[src/rtl/fetch_unit_pkg.sv]
// Shared core package: fetch FSM states, PC-select encodings and small sizing helpers.
package fetch_unit_pkg;

    typedef enum logic [1:0] {
        FETCH_IDLE    = 2'b00,
        FETCH_WAIT    = 2'b01,
        FETCH_DISCARD = 2'b10
    } fetch_state_t;

    typedef enum logic [1:0] {
        PC_SEL_SEQ    = 2'b00,
        PC_SEL_BRANCH = 2'b01,
        PC_SEL_JAL    = 2'b10,
        PC_SEL_JALR   = 2'b11
    } pc_sel_t;

    localparam int unsigned INSTR_BYTES = 4;

    // Occupancy counter width able to hold 0..depth inclusive.
    function automatic int unsigned cnt_width(input int unsigned depth);
        return $clog2(depth) + 1;
    endfunction

endpackage

[src/rtl/fetch_fifo.sv]
// Instruction buffer: DEPTH-entry FIFO of {pc, instr} pairs with flush.
module fetch_fifo
    import fetch_unit_pkg::*;
#(
    parameter int unsigned DWIDTH = 32,
    parameter int unsigned DEPTH  = 2
) (
    input  logic                          clk,
    input  logic                          reset,
    input  logic                          push,
    input  logic                          pop,
    input  logic                          flush,
    input  logic [2*DWIDTH-1:0]           din,
    output logic [2*DWIDTH-1:0]           dout,
    output logic [cnt_width(DEPTH)-1:0]   count
);

    localparam int unsigned PW = $clog2(DEPTH);
    localparam int unsigned CW = cnt_width(DEPTH);

    logic [PW-1:0]       wr_ptr;
    logic [PW-1:0]       rd_ptr;
    logic [2*DWIDTH-1:0] mem [DEPTH];

    // Flush overrides push and pop; pointers wrap naturally at a power-of-two depth.
    always_ff @(posedge clk) begin
        if (!reset) begin
            wr_ptr <= '0;
            rd_ptr <= '0;
            count  <= '0;
            for (int i = 0; i < int'(DEPTH); i++) begin
                mem[i] <= '0;
            end
        end else if (flush) begin
            wr_ptr <= '0;
            rd_ptr <= '0;
            count  <= '0;
        end else begin
            if (push) begin
                mem[wr_ptr] <= din;
                wr_ptr      <= wr_ptr + PW'(1);
            end
            if (pop) begin
                rd_ptr <= rd_ptr + PW'(1);
            end
            case ({push, pop})
                2'b10:   count <= count + CW'(1);
                2'b01:   count <= count - CW'(1);
                default: count <= count;
            endcase
        end
    end

    assign dout = mem[rd_ptr];

endmodule

[src/rtl/fetch_unit.sv]
// Instruction fetch: one outstanding memory request, redirect-aware response
// dropping, and a small buffer feeding decode.
module fetch_unit
    import fetch_unit_pkg::*;
#(
    parameter int unsigned DWIDTH = 32,
    parameter int unsigned DEPTH  = 2
) (
    input  logic              clk,
    input  logic              reset,
    input  logic [DWIDTH-1:0] pc_value,
    input  logic              redirect,
    output logic              pc_en,
    output logic              mem_req,
    output logic [DWIDTH-1:0] mem_addr,
    input  logic              mem_rvalid,
    input  logic [DWIDTH-1:0] mem_rdata,
    output logic              if_valid,
    output logic [DWIDTH-1:0] if_instr,
    output logic [DWIDTH-1:0] if_pc,
    input  logic              if_ready
);

    localparam int unsigned CW = cnt_width(DEPTH);

    fetch_state_t        state;
    fetch_state_t        state_nxt;
    logic [DWIDTH-1:0]   req_pc;
    logic [CW-1:0]       fifo_count;
    logic                push;
    logic                pop;
    logic [2*DWIDTH-1:0] head;

    always_ff @(posedge clk) begin
        if (!reset) begin
            state  <= FETCH_IDLE;
            req_pc <= '0;
        end else begin
            state <= state_nxt;
            if (mem_req) begin
                req_pc <= pc_value;
            end
        end
    end

    // Issue only when a push can never be blocked; responses after a redirect are dropped.
    always_comb begin
        state_nxt = state;
        mem_req   = 1'b0;
        push      = 1'b0;
        case (state)
            FETCH_IDLE: begin
                if (reset && !redirect && (fifo_count < CW'(DEPTH))) begin
                    mem_req   = 1'b1;
                    state_nxt = FETCH_WAIT;
                end
            end
            FETCH_WAIT: begin
                if (redirect) begin
                    state_nxt = mem_rvalid ? FETCH_IDLE : FETCH_DISCARD;
                end else if (mem_rvalid) begin
                    push      = 1'b1;
                    state_nxt = FETCH_IDLE;
                end
            end
            FETCH_DISCARD: begin
                if (mem_rvalid) begin
                    state_nxt = FETCH_IDLE;
                end
            end
            default: state_nxt = FETCH_IDLE;
        endcase
    end

    assign pc_en    = mem_req;
    assign mem_addr = pc_value;
    assign if_valid = (fifo_count != '0);
    assign pop      = if_valid && if_ready;
    assign if_pc    = head[2*DWIDTH-1:DWIDTH];
    assign if_instr = head[DWIDTH-1:0];

    fetch_fifo #(
        .DWIDTH (DWIDTH),
        .DEPTH  (DEPTH)
    ) u_fifo (
        .clk   (clk),
        .reset (reset),
        .push  (push),
        .pop   (pop),
        .flush (redirect),
        .din   ({req_pc, mem_rdata}),
        .dout  (head),
        .count (fifo_count)
    );

endmodule
[config.mk]
export PLATFORM = ihp-sg13g2
export DESIGN_NAME = fetch_unit
export DESIGN_NICKNAME = d
export VERILOG_FILES = /design/src/rtl/fetch_unit_pkg.sv /design/src/rtl/fetch_fifo.sv /design/src/rtl/fetch_unit.sv
export SDC_FILE = /design/constraint.sdc
export NUM_CORES = 1
export LEC_CHECK = 0
export ABC_AREA = 1
export BUFFER_PORTS_ARGS = -buffer_cell sg13g2_buf_2
export CAP_MARGIN = 20
export CELL_PAD_IN_SITES_DETAIL_PLACEMENT = 1
export CELL_PAD_IN_SITES_GLOBAL_PLACEMENT = 2
export CORE_MARGIN = 22
export CORE_UTILIZATION = 32
export DETAILED_ROUTE_END_ITERATION = 7
export GPL_TIMING_DRIVEN = 0
export PLACE_DENSITY = 0.88
export REMOVE_ABC_BUFFERS = 1
export SETUP_SLACK_MARGIN = 0.1
export SLEW_MARGIN = 20
export SYNTH_ARGS = -nofsm -noshare
export SYNTH_HDL_FRONTEND = slang
export SYNTH_HIERARCHICAL = 1
export SYNTH_SLANG_ARGS = --single-unit
[constraint.sdc]
create_clock -name clk -period 1.4 [get_ports clk]
set_clock_uncertainty 0.2 [all_clocks]
set_input_delay 0.28 -clock clk [delete_from_list [all_inputs] [get_ports clk]]
set_output_delay 0.28 -clock clk [all_outputs]
set_load 0.005 [all_outputs]
==> results.cfg, run 1 <==
[grt]
grt_antenna_before_repair = 0
grt_first_pass_wirelength_um = 62320
grt_usage_pct = 8.063
grt_max_degree = 17
overflow = 0
grt_pass1_vias = 8317

[sta]
slew_headroom_pct = 90.74
period_needed_ps = 1667
whs_ps = 27.45
drv_slew = 0
finalSetupTns_ps = -33330
drv_fanout = 1
worst_pin_slew_ps = 232.3
timing.final.crit_share_pct = 119.1
finalSetupViolCount = 195
hold_viol = 0
fmax_ghz = 0.5997
postLayoutSetupSlackWorst_ps = -267.5
rsz0062_at_grt = yes

[worst_setup_path]
r2r_slack_ps = -260
crit_arrival_ps = 1720
worstSetupPathType = input port to flip-flop
cp.required_ps = 1460
critPathCaptureType = flip-flop
r2r_cells = 15
cp_common_cell = buf_8
r2r-end = u_fifo/mem[0][45]
path_cells = buf_2 > dlygate4sd3_1 > nor2_2 > nand3_1 > buf_4 > buf_8 > buf_8 > buf_8 > buf_16 > buf_16 > buf_4 > nand3_1 > nand2_1
slowest_stage = dlygate4sd3_1
cp_slowest_stage_delay_ps = 410
worstReg2RegStart = state[0]
crit_fanout = 6
startpoint_type = input port

[clock_tree]
cts_tree = done
cts.path.max_buffers = 3
clk_latency_ps = 390
cts_root_buf = buf_8
cts_buffers = 49
clk_pin_slew_ps = 30
clock-sinks = 167
h-tree-depth = 5

[min_path]
holdPathStages = 5
holdCritStartpoint = pc_value[12]
hold_class = input port to flip-flop
hold_end = req_pc[12]

[outcome]
status = finished with violations
violations = max-fanout violations, negative setup slack

[detailed_routing]
avgViaCountPerCell = 5.068
first_iter_violations = 323
vias = 7779
drtPass1Iterations = 4
routed_wl_um = 43870
route.detailed.drc = 0
ant_nets = 0
wire_per_inst_um = 28.58

[die]
core_area_mm2 = 0.04654
initial_utilization_pct = 32.14
nWellTaps = 0
die_h_um = 260.2
ios = 168
die_area_mm2 = 0.06770
die_x_um = 260.2
rows = 57

[final_layout]
n_antenna_cell = 0
area_delta_synth_final_pct = 67.22
nets = 1599
fin_util_pct = 53.74
drive_gt1_share_pct = 34.98

[placed_design]
place_ws_ps = -1718
routabilityCongestion = 0.5441
dp_hpwl_um = 27780
numPortBuffers = 167

[synthesis]
ys.flop_type = dfrbpq_1
ys_ff_latch = 167
synth.distinct_cells = 26
syn-cell-area_mm2 = 0.01496
synth_area_per_cell_um2 = 15.26
postSynthCellCount = 980
seq_area_frac_synth_pct = 54.70
yosysWarningCount = 4

[run]
maxCapViolations = 0

[power_and_ir_drop]
ir_worst_vdd_mv = 35.11
power-per-cell-area_mw_per_mm2 = 503.6
power.total_uw = 12590
p_leak_uw = 1.458
sequential cells by signal (all words and copies together) (netlist names), named ones only:
register and cells:
req_pc 32, u_fifo/mem 128, state 2, u_fifo/wr_ptr 1, u_fifo/rd_ptr 1, u_fifo/count 2
critical path: cells and delay by family:
kind | cells | cell delay (ps)
buf+inv | 9 | 1060
simple gates | 4 | 370
cell families (layout without fill, tap and decap cells):
| kind of cell | count (synthesis) | after routing | synth area share [%] |
|---|---|---|---|
| flip-flops | 167 | 167 | 54.70 |
| AND/OR/NAND/NOR | 476 | 476 | 25.33 |
| XOR/XNOR | 2 | 2 | 0.1941 |
| buffers and inverters | 201 | 591 | 11.67 |
| AO/OA/AOI/OAI | 132 | 132 | 8.007 |
| other | 2 | 167 | 0.09705 |
metrics by stage:
step | instance area, um^2 | std cells
final | 25010 | 1535
after global routing | 25010 | 1535
after CTS | 23550 | 1493
after detailed placement | 17240 | 1316
after global placement | 16530 | 1218
after floorplan | 15010 | 1051
where the power goes:
group	switching, uW	internal, uW	total, uW
Sequential	46.9	6570	6620
Combinational	389	491	880
Clock	1690	3410	5090
Yosys cell counts (all sizes together) (2+ instances only):
| cell | number | area share (%) |
|---|---|---|
| a21oi | 3 | 0.18 |
| o21ai | 129 | 7.8 |
| dfrbpq | 167 | 55 |
| xnor2 | 2 | 0.19 |
| nand3 | 101 | 6.1 |
| tiehi | 2 | 0.097 |
| inv | 107 | 4.0 |
| nor2b | 34 | 2.1 |
| nor2 | 5 | 0.27 |
| nor3 | 2 | 0.17 |
| nand2 | 298 | 15 |
| buf | 94 | 7.6 |
| nand2b | 33 | 2.0 |
repair_timing:
action | CTS | global route
hold endpoints to repair | 99 | 5
setup buffers | 58 | 39
setup endpoints to repair | 227 | 231
resized for setup | 438 | 136
pin swaps | 31 | 27
hold buffers | 65 | 4
cloned | 0 | 0
cell type report:
class | count | area (um^2)
Timing Repair Buffer | 428 | 7806
Sequential cell | 167 | 8188
Tie cell | 167 | 1212
Multi-Input combinational cell | 610 | 5625
Clock inverter | 7 | 38.10
Inverter | 107 | 636.9
Fill cell | 2999 | 21530
Clock buffer | 49 | 1504
metal layers:
metal / track usage [%] / vias to the layer above / wire length (um)
Metal5: 0 / - / 7
Metal4: 0 / 2 / 276
Metal3: 12.64 / 57 / 18220
Metal2: 20.46 / 3593 / 25360
Metal1: - / 4127 / -
how the worst max path moves through the flow:
stage	from	end	slack, ps	cells past startpoint
after floorplan	mem_rvalid	u_fifo/mem[1][0]	-1350	6
after global placement	reset	u_fifo/mem[1][24]	-4340	7
after detailed placement	reset	u_fifo/mem[1][38]	-1720	16
after CTS	flip-flop	if_pc[25]	-250	5
after global routing	state[0]	u_fifo/mem[0][45]	-370	15
final	redirect	u_fifo/mem[1][0]	-270	13
placed cells by master, fill, tap and decap left out:
master	n
a21oi_1	3
inv_8	1
and2_1	1
nand3_1	101
dlygate4sd3_1	63
nand2_1	137
inv_16	1
o21ai_1	129
nor4_1	1
buf_16	89
buf_1	52
nor3_2	2
nor2_2	3
buf_2	171
inv_2	1
nand2b_1	33
dfrbpq_2	4
inv_1	109
dfrbpq_1	163
buf_8	92
xnor2_1	2
buf_4	5
inv_4	2
nand2_2	161
tiehi	167
dlygate4sd2_1	5
or2_1	1
nor2_1	2
nor2b_2	5
nor2b_1	29
No activity file was read; power rests on OpenSTA's default activity.
==> inputs of run 2 (changes only) <==
--- a/config.mk
+++ b/config.mk
@@ -8,13 +8,11 @@
 export ABC_AREA = 1
 export BUFFER_PORTS_ARGS = -buffer_cell sg13g2_buf_2
 export CAP_MARGIN = 20
-export CELL_PAD_IN_SITES_DETAIL_PLACEMENT = 1
-export CELL_PAD_IN_SITES_GLOBAL_PLACEMENT = 2
 export CORE_MARGIN = 22
-export CORE_UTILIZATION = 32
+export CORE_UTILIZATION = 45
 export DETAILED_ROUTE_END_ITERATION = 7
 export GPL_TIMING_DRIVEN = 0
-export PLACE_DENSITY = 0.88
+export PLACE_DENSITY = 0.82
 export REMOVE_ABC_BUFFERS = 1
 export SETUP_SLACK_MARGIN = 0.1
 export SLEW_MARGIN = 20
==> run 2 against run 1 <==
The flow still finishes with violations (max-fanout violations, negative setup slack). Setup slack worse by 20 ps. Register-to-register slack improved by 70 ps. Critical path depth fell by 4. Non-clock buffer count shrank 16. Sequential share of layout area is 0.64 points higher. Worst hold slack improved by 6.1 ps. Critical endpoint is now mem_req. Largest cell class unchanged.
==> results.cfg, run 2 (synthesis results as in run 1) <==
[outcome]
status = finished with violations
violations = max-fanout violations, negative setup slack

[worst_setup_path]
critPathCaptureType = primary output
crit_fanout = 2
startpoint_type = flip-flop
worstSetupPathType = flip-flop to primary output
crit_arrival_ps = 1210
cp.required_ps = 920

[grt]
grt_first_pass_wirelength_um = 59290
grt_usage_pct = 10.13
overflow = 0
grt_max_degree = 17
grt_pass1_vias = 7979
grt_antenna_before_repair = 0

[final_layout]
reg_top3 = u_fifo/mem: 128 flops, req_pc: 32 flops
area_delta_synth_final_pct = 63.99
nets = 1583
final_cell_mix = nand2_2 (195), buf_2 (175), tiehi (167)
drive_gt1_share_pct = 36.41
largest_reg_flops = 128
top_register = u_fifo/mem
layout_commonest_cell = nand2_2
n_antenna_cell = 0

[detailed_routing]
avgViaCountPerCell = 5.310
wire_per_inst_um = 27.29
routed_wl_um = 41450
drtPass1Iterations = 5
first_iter_violations = 473
ant_nets = 0
route.detailed.drc = 0
vias = 8066

[power_and_ir_drop]
p_switching_uw = 2070
power-per-cell-area_mw_per_mm2 = 510.1
swShare_pct = 16.54
p_int_uw = 10440
pwr-share-comb_pct = 6.8
clkPwrFrac_pct = 40.3
p_leak_uw = 0.8286
ir_worst_vdd_mv = 14.18
power_frac_seq_pct = 52.9

[placed_design]
routabilityCongestion = 0.5690
place_ws_ps = -1777
dp_hpwl_um = 25560
numPortBuffers = 167

[die]
die_area_mm2 = 0.05121
core_area_mm2 = 0.03301
die_x_um = 226.3
rows = 48
nWellTaps = 0
ios = 168
die_h_um = 226.3
initial_utilization_pct = 45.31

[sta]
timing.final.crit_share_pct = 120.5
postLayoutSetupSlackWorst_ps = -287.1
rsz0062_at_grt = yes
finalSetupTns_ps = -27140
finalSetupViolCount = 209
worst_pin_slew_ps = 208.7
slew_headroom_pct = 91.68
drv_fanout = 1
fmax_ghz = 0.5927
drv_slew = 0
hold_viol = 0
period_needed_ps = 1687

[clock_tree]
cts_tree = done
clk_pin_slew_ps = 30
h-tree-depth = 5
cts_buffers = 49
cts_root_buf = buf_8
clk_latency_ps = 370
clock-sinks = 167
cts.path.max_buffers = 3

[min_path]
hold_class = input port to flip-flop

[run]
maxCapViolations = 0
[run 2: cell count changes in the layout (fill, tap and decap cells not counted), sizes merged]
cell         previous run  this run
dlygate4sd3            63        59
dlygate4sd2             5         7
buf                   409       395
[run 2: timing repair]
action,in CTS,in global routing
endpoints found under the setup margin,227,233
hold buffers,66,1
setup buffers,51,28
pin swaps,30,50
gates resized for setup,376,186
hold endpoints to repair,98,1
[run 2: per-layer routing]
| layer | track usage [%] | vias up | wire length [um] |
|---|---|---|---|
| Metal4 | 0.2851 | 4 | 1868 |
| Metal3 | 15.30 | 262 | 16760 |
| Metal1 | - | 4086 | - |
| Metal2 | 26.18 | 3714 | 22810 |
| Metal5 | 0 | - | 12 |
[run 2: cell type report]
type	instances	area, um^2
tie cells	167	1212
fillers	1256	8481
repair buffers	412	7221
inverters	107	636.9
clock inverters	7	38.10
clock buffers	49	1504
multi-input cells	610	5726
flip-flops and latches	167	8188
[run 2: power by group through the flow]
stage          Sequential [uW]  Combinational [uW]  Clock [uW]
5_1_grt                   6630                 915        5300
3_3_place_gp              6660                 446           0
6_report                  6620                 851        5040
2_1_floorplan             6650                 230           0
4_1_cts                   6610                 773        5050
3_5_place_dp              6660                 495           0
[run 2: worst paths after layout]
kind	start	slack, ps	to	cells after the start
worst max-delay path	u_fifo/count[1]	-290	mem_req	9
worst min-delay path	if_ready	30	flip-flop	4
worst max register to register	state[0]	-190	u_fifo/mem[1][13]	14
worst min register to register	req_pc[7]	90	u_fifo/mem[0][39]	2
[run 2: metrics by stage]
step                      hold WS, ps  power [uW]  cells  area, um^2  utilization, %
after floorplan                 69.13        6884   1051       15010               -
after global placement          79.89        7109   1218       16530           50.07
after detailed placement        83.67        7158   1320       17270           52.31
after CTS                       6.922       12430   1491       23110           70.01
after global routing           -12.27       12850   1519       24530           74.31
final                           33.52       12510   1519       24530           74.31
[run 2: critical path, stage by stage (launching register included)]
cell      delay, ps
dfrbpq_2        180
nor3_2          110
buf_8           120
buf_16           70
nand2_2          50
buf_8            80
buf_16           70
buf_16           70
inv_8            20
buf_8            60
==> inputs of run 3 (changes only) <==
--- a/config.mk
+++ b/config.mk
@@ -8,7 +8,6 @@
 export ABC_AREA = 1
 export BUFFER_PORTS_ARGS = -buffer_cell sg13g2_buf_2
 export CAP_MARGIN = 20
-export CORE_MARGIN = 22
 export CORE_UTILIZATION = 45
 export DETAILED_ROUTE_END_ITERATION = 7
 export GPL_TIMING_DRIVEN = 0
==> run 3 against run 2 <==
The flow finishes with violations (negative hold slack, max-fanout violations, negative setup slack). Sequential power about the same. Cell area rose by 2.7%. Register-to-register slack got worse by 98 ps. Largest power group unchanged. Critical endpoint is now req_pc[14].
==> results.cfg, run 3 (synthesis results as in run 1) <==
[outcome]
status = finished with violations
violations = negative hold slack, max-fanout violations, negative setup slack

[run]
maxCapViolations = 0

[sta]
drv_slew = 0
finalSetupTns_ps = -39070
hold_viol = 1
finalSetupViolCount = 215
timing.final.crit_share_pct = 120.6
period_needed_ps = 1688
fmax_ghz = 0.5923
rsz0062_at_grt = yes
worst_pin_slew_ps = 241.2
whs_ps = -1.446
drv_fanout = 1
slew_headroom_pct = 90.38
postLayoutSetupSlackWorst_ps = -288.4

[detailed_routing]
avgViaCountPerCell = 5.400
wire_per_inst_um = 27.95
route.metal4.wl_um = 2125
ant_nets = 0
wl_metal3_um = 16790
drt-metal2-wl_um = 24020
route.detailed.drc = 0
drtPass1Iterations = 4
vias = 8295
routed_wl_um = 42930
first_iter_violations = 509

[final_layout]
drive_gt1_share_pct = 33.20
ff_latch_area_mm2 = 0.008188
nets = 1600
top_register = u_fifo/mem
area_delta_synth_final_pct = 68.35
largest_reg_flops = 128
reg_top3 = u_fifo/mem: 128 flops, req_pc: 32 flops
multiInputGateArea_mm2 = 0.005514
final_cell_mix = buf_2 (180), nand2_1 (178), tiehi (167)
layout_commonest_cell = buf_2
n_antenna_cell = 0
fillers = 1112

[min_path]
holdCritStartpoint = pc_value[7]
hold_end = req_pc[7]
holdPathStages = 5
hold_class = input port to flip-flop

[grt]
grt_antenna_before_repair = 0
grt_first_pass_wirelength_um = 60430
grt_usage_pct = 11.21
grt_max_degree = 17
grt_pass1_vias = 8162
overflow = 0

[clock_tree]
h-tree-depth = 5
cts_tree = done
clk_pin_slew_ps = 30
clock-sinks = 167
cts_buffers = 49
cts.path.max_buffers = 3
clk_latency_ps = 370
cts_root_buf = buf_8

[worst_setup_path]
cp.required_ps = 1430
cp_common_cell = buf_8
crit_fanout = 8
startpoint_type = flip-flop
critPathCaptureType = flip-flop
r2r_slack_ps = -290
r2r_cells = 14
worstReg2RegStart = state[0]
cp_slowest_stage_delay_ps = 200
r2r-end = req_pc[14]
crit_arrival_ps = 1720
path_cells = nor2_2 > buf_8 > buf_16 > nand2_2 > buf_8 > buf_8 > buf_8 > buf_8 > buf_8 > buf_16 > buf_16 > buf_16 > nand2b_1 > nor2b_1
worstSetupPathType = flip-flop to flip-flop
slowest_stage = dfrbpq_2

[die]
rows = 47
die_h_um = 217.3
ios = 168
nWellTaps = 0
die_area_mm2 = 0.04722
initial_utilization_pct = 46.28
die_x_um = 217.3
core_area_mm2 = 0.03232

[power_and_ir_drop]
p_leak_uw = 0.7726
ir_worst_vdd_mv = 13.22
power-per-cell-area_mw_per_mm2 = 502.8

[placed_design]
numPortBuffers = 167
dp_hpwl_um = 25500
routabilityCongestion = 0.5484
## run 3: layout make-up
class                           instances  share of cell area, %
Timing Repair Buffer                  429                  32.00
Clock inverter                          7                 0.1513
Inverter                              107                  2.637
Multi-Input combinational cell        610                  21.90
Tie cell                              167                  4.814
Clock buffer                           49                  5.974
Sequential cell                       167                  32.52
## run 3: power by group
group          internal, uW  switching (uW)
clock                  3400            1660
combinational           559             415
sequential             6570            46.0
## run 3: metal layers
layer	part of all wire, %	up-vias	global-route usage (%)
Metal5	0	-	0
Metal4	5.0	0	0.2047
Metal3	39	326	16.05
Metal2	56	3845	30.23
Metal1	-	4124	-
## run 3: worst max-delay path by stage
stage | start | to | depth (start not counted) | slack, ps
finish | state[0] | req_pc[14] | 14 | -290
global route | state[0] | req_pc[14] | 14 | -340
CTS | flip-flop | if_instr[22] | 6 | -260
detailed placement | reset | u_fifo/mem[1][24] | 16 | -1780
global placement | reset | u_fifo/mem[1][42] | 7 | -3860
floorplan | mem_rvalid | u_fifo/mem[1][0] | 6 | -1350
## run 3: timing repair
action / CTS / global route
hold buffers: 65 / 0
endpoints found under the hold margin: 98 / 0
setup buffers: 52 / 48
gates resized for setup: 420 / 151
pin swaps: 47 / 46
endpoints found under the setup margin: 233 / 228
## run 3: worst max-delay path: cells and delay by family (launching register included)
kind	cells	cell delay [ps]
buffers and inverters	10	760
and+or+nand+nor	4	380
DFF	1	200
## run 3: stage by stage
stage	instances	util (%)	area, um^2	setup WS [ps]	total power, uW
floorplan	1051	-	15010	-1354	6884
global placement	1218	51.13	16530	-3865	7103
detailed placement	1319	53.40	17260	-1784	7154
CTS	1489	72.86	23550	-257.6	12460
global route	1536	77.90	25180	-337.9	12970
finish	1536	77.90	25180	-288.4	12660
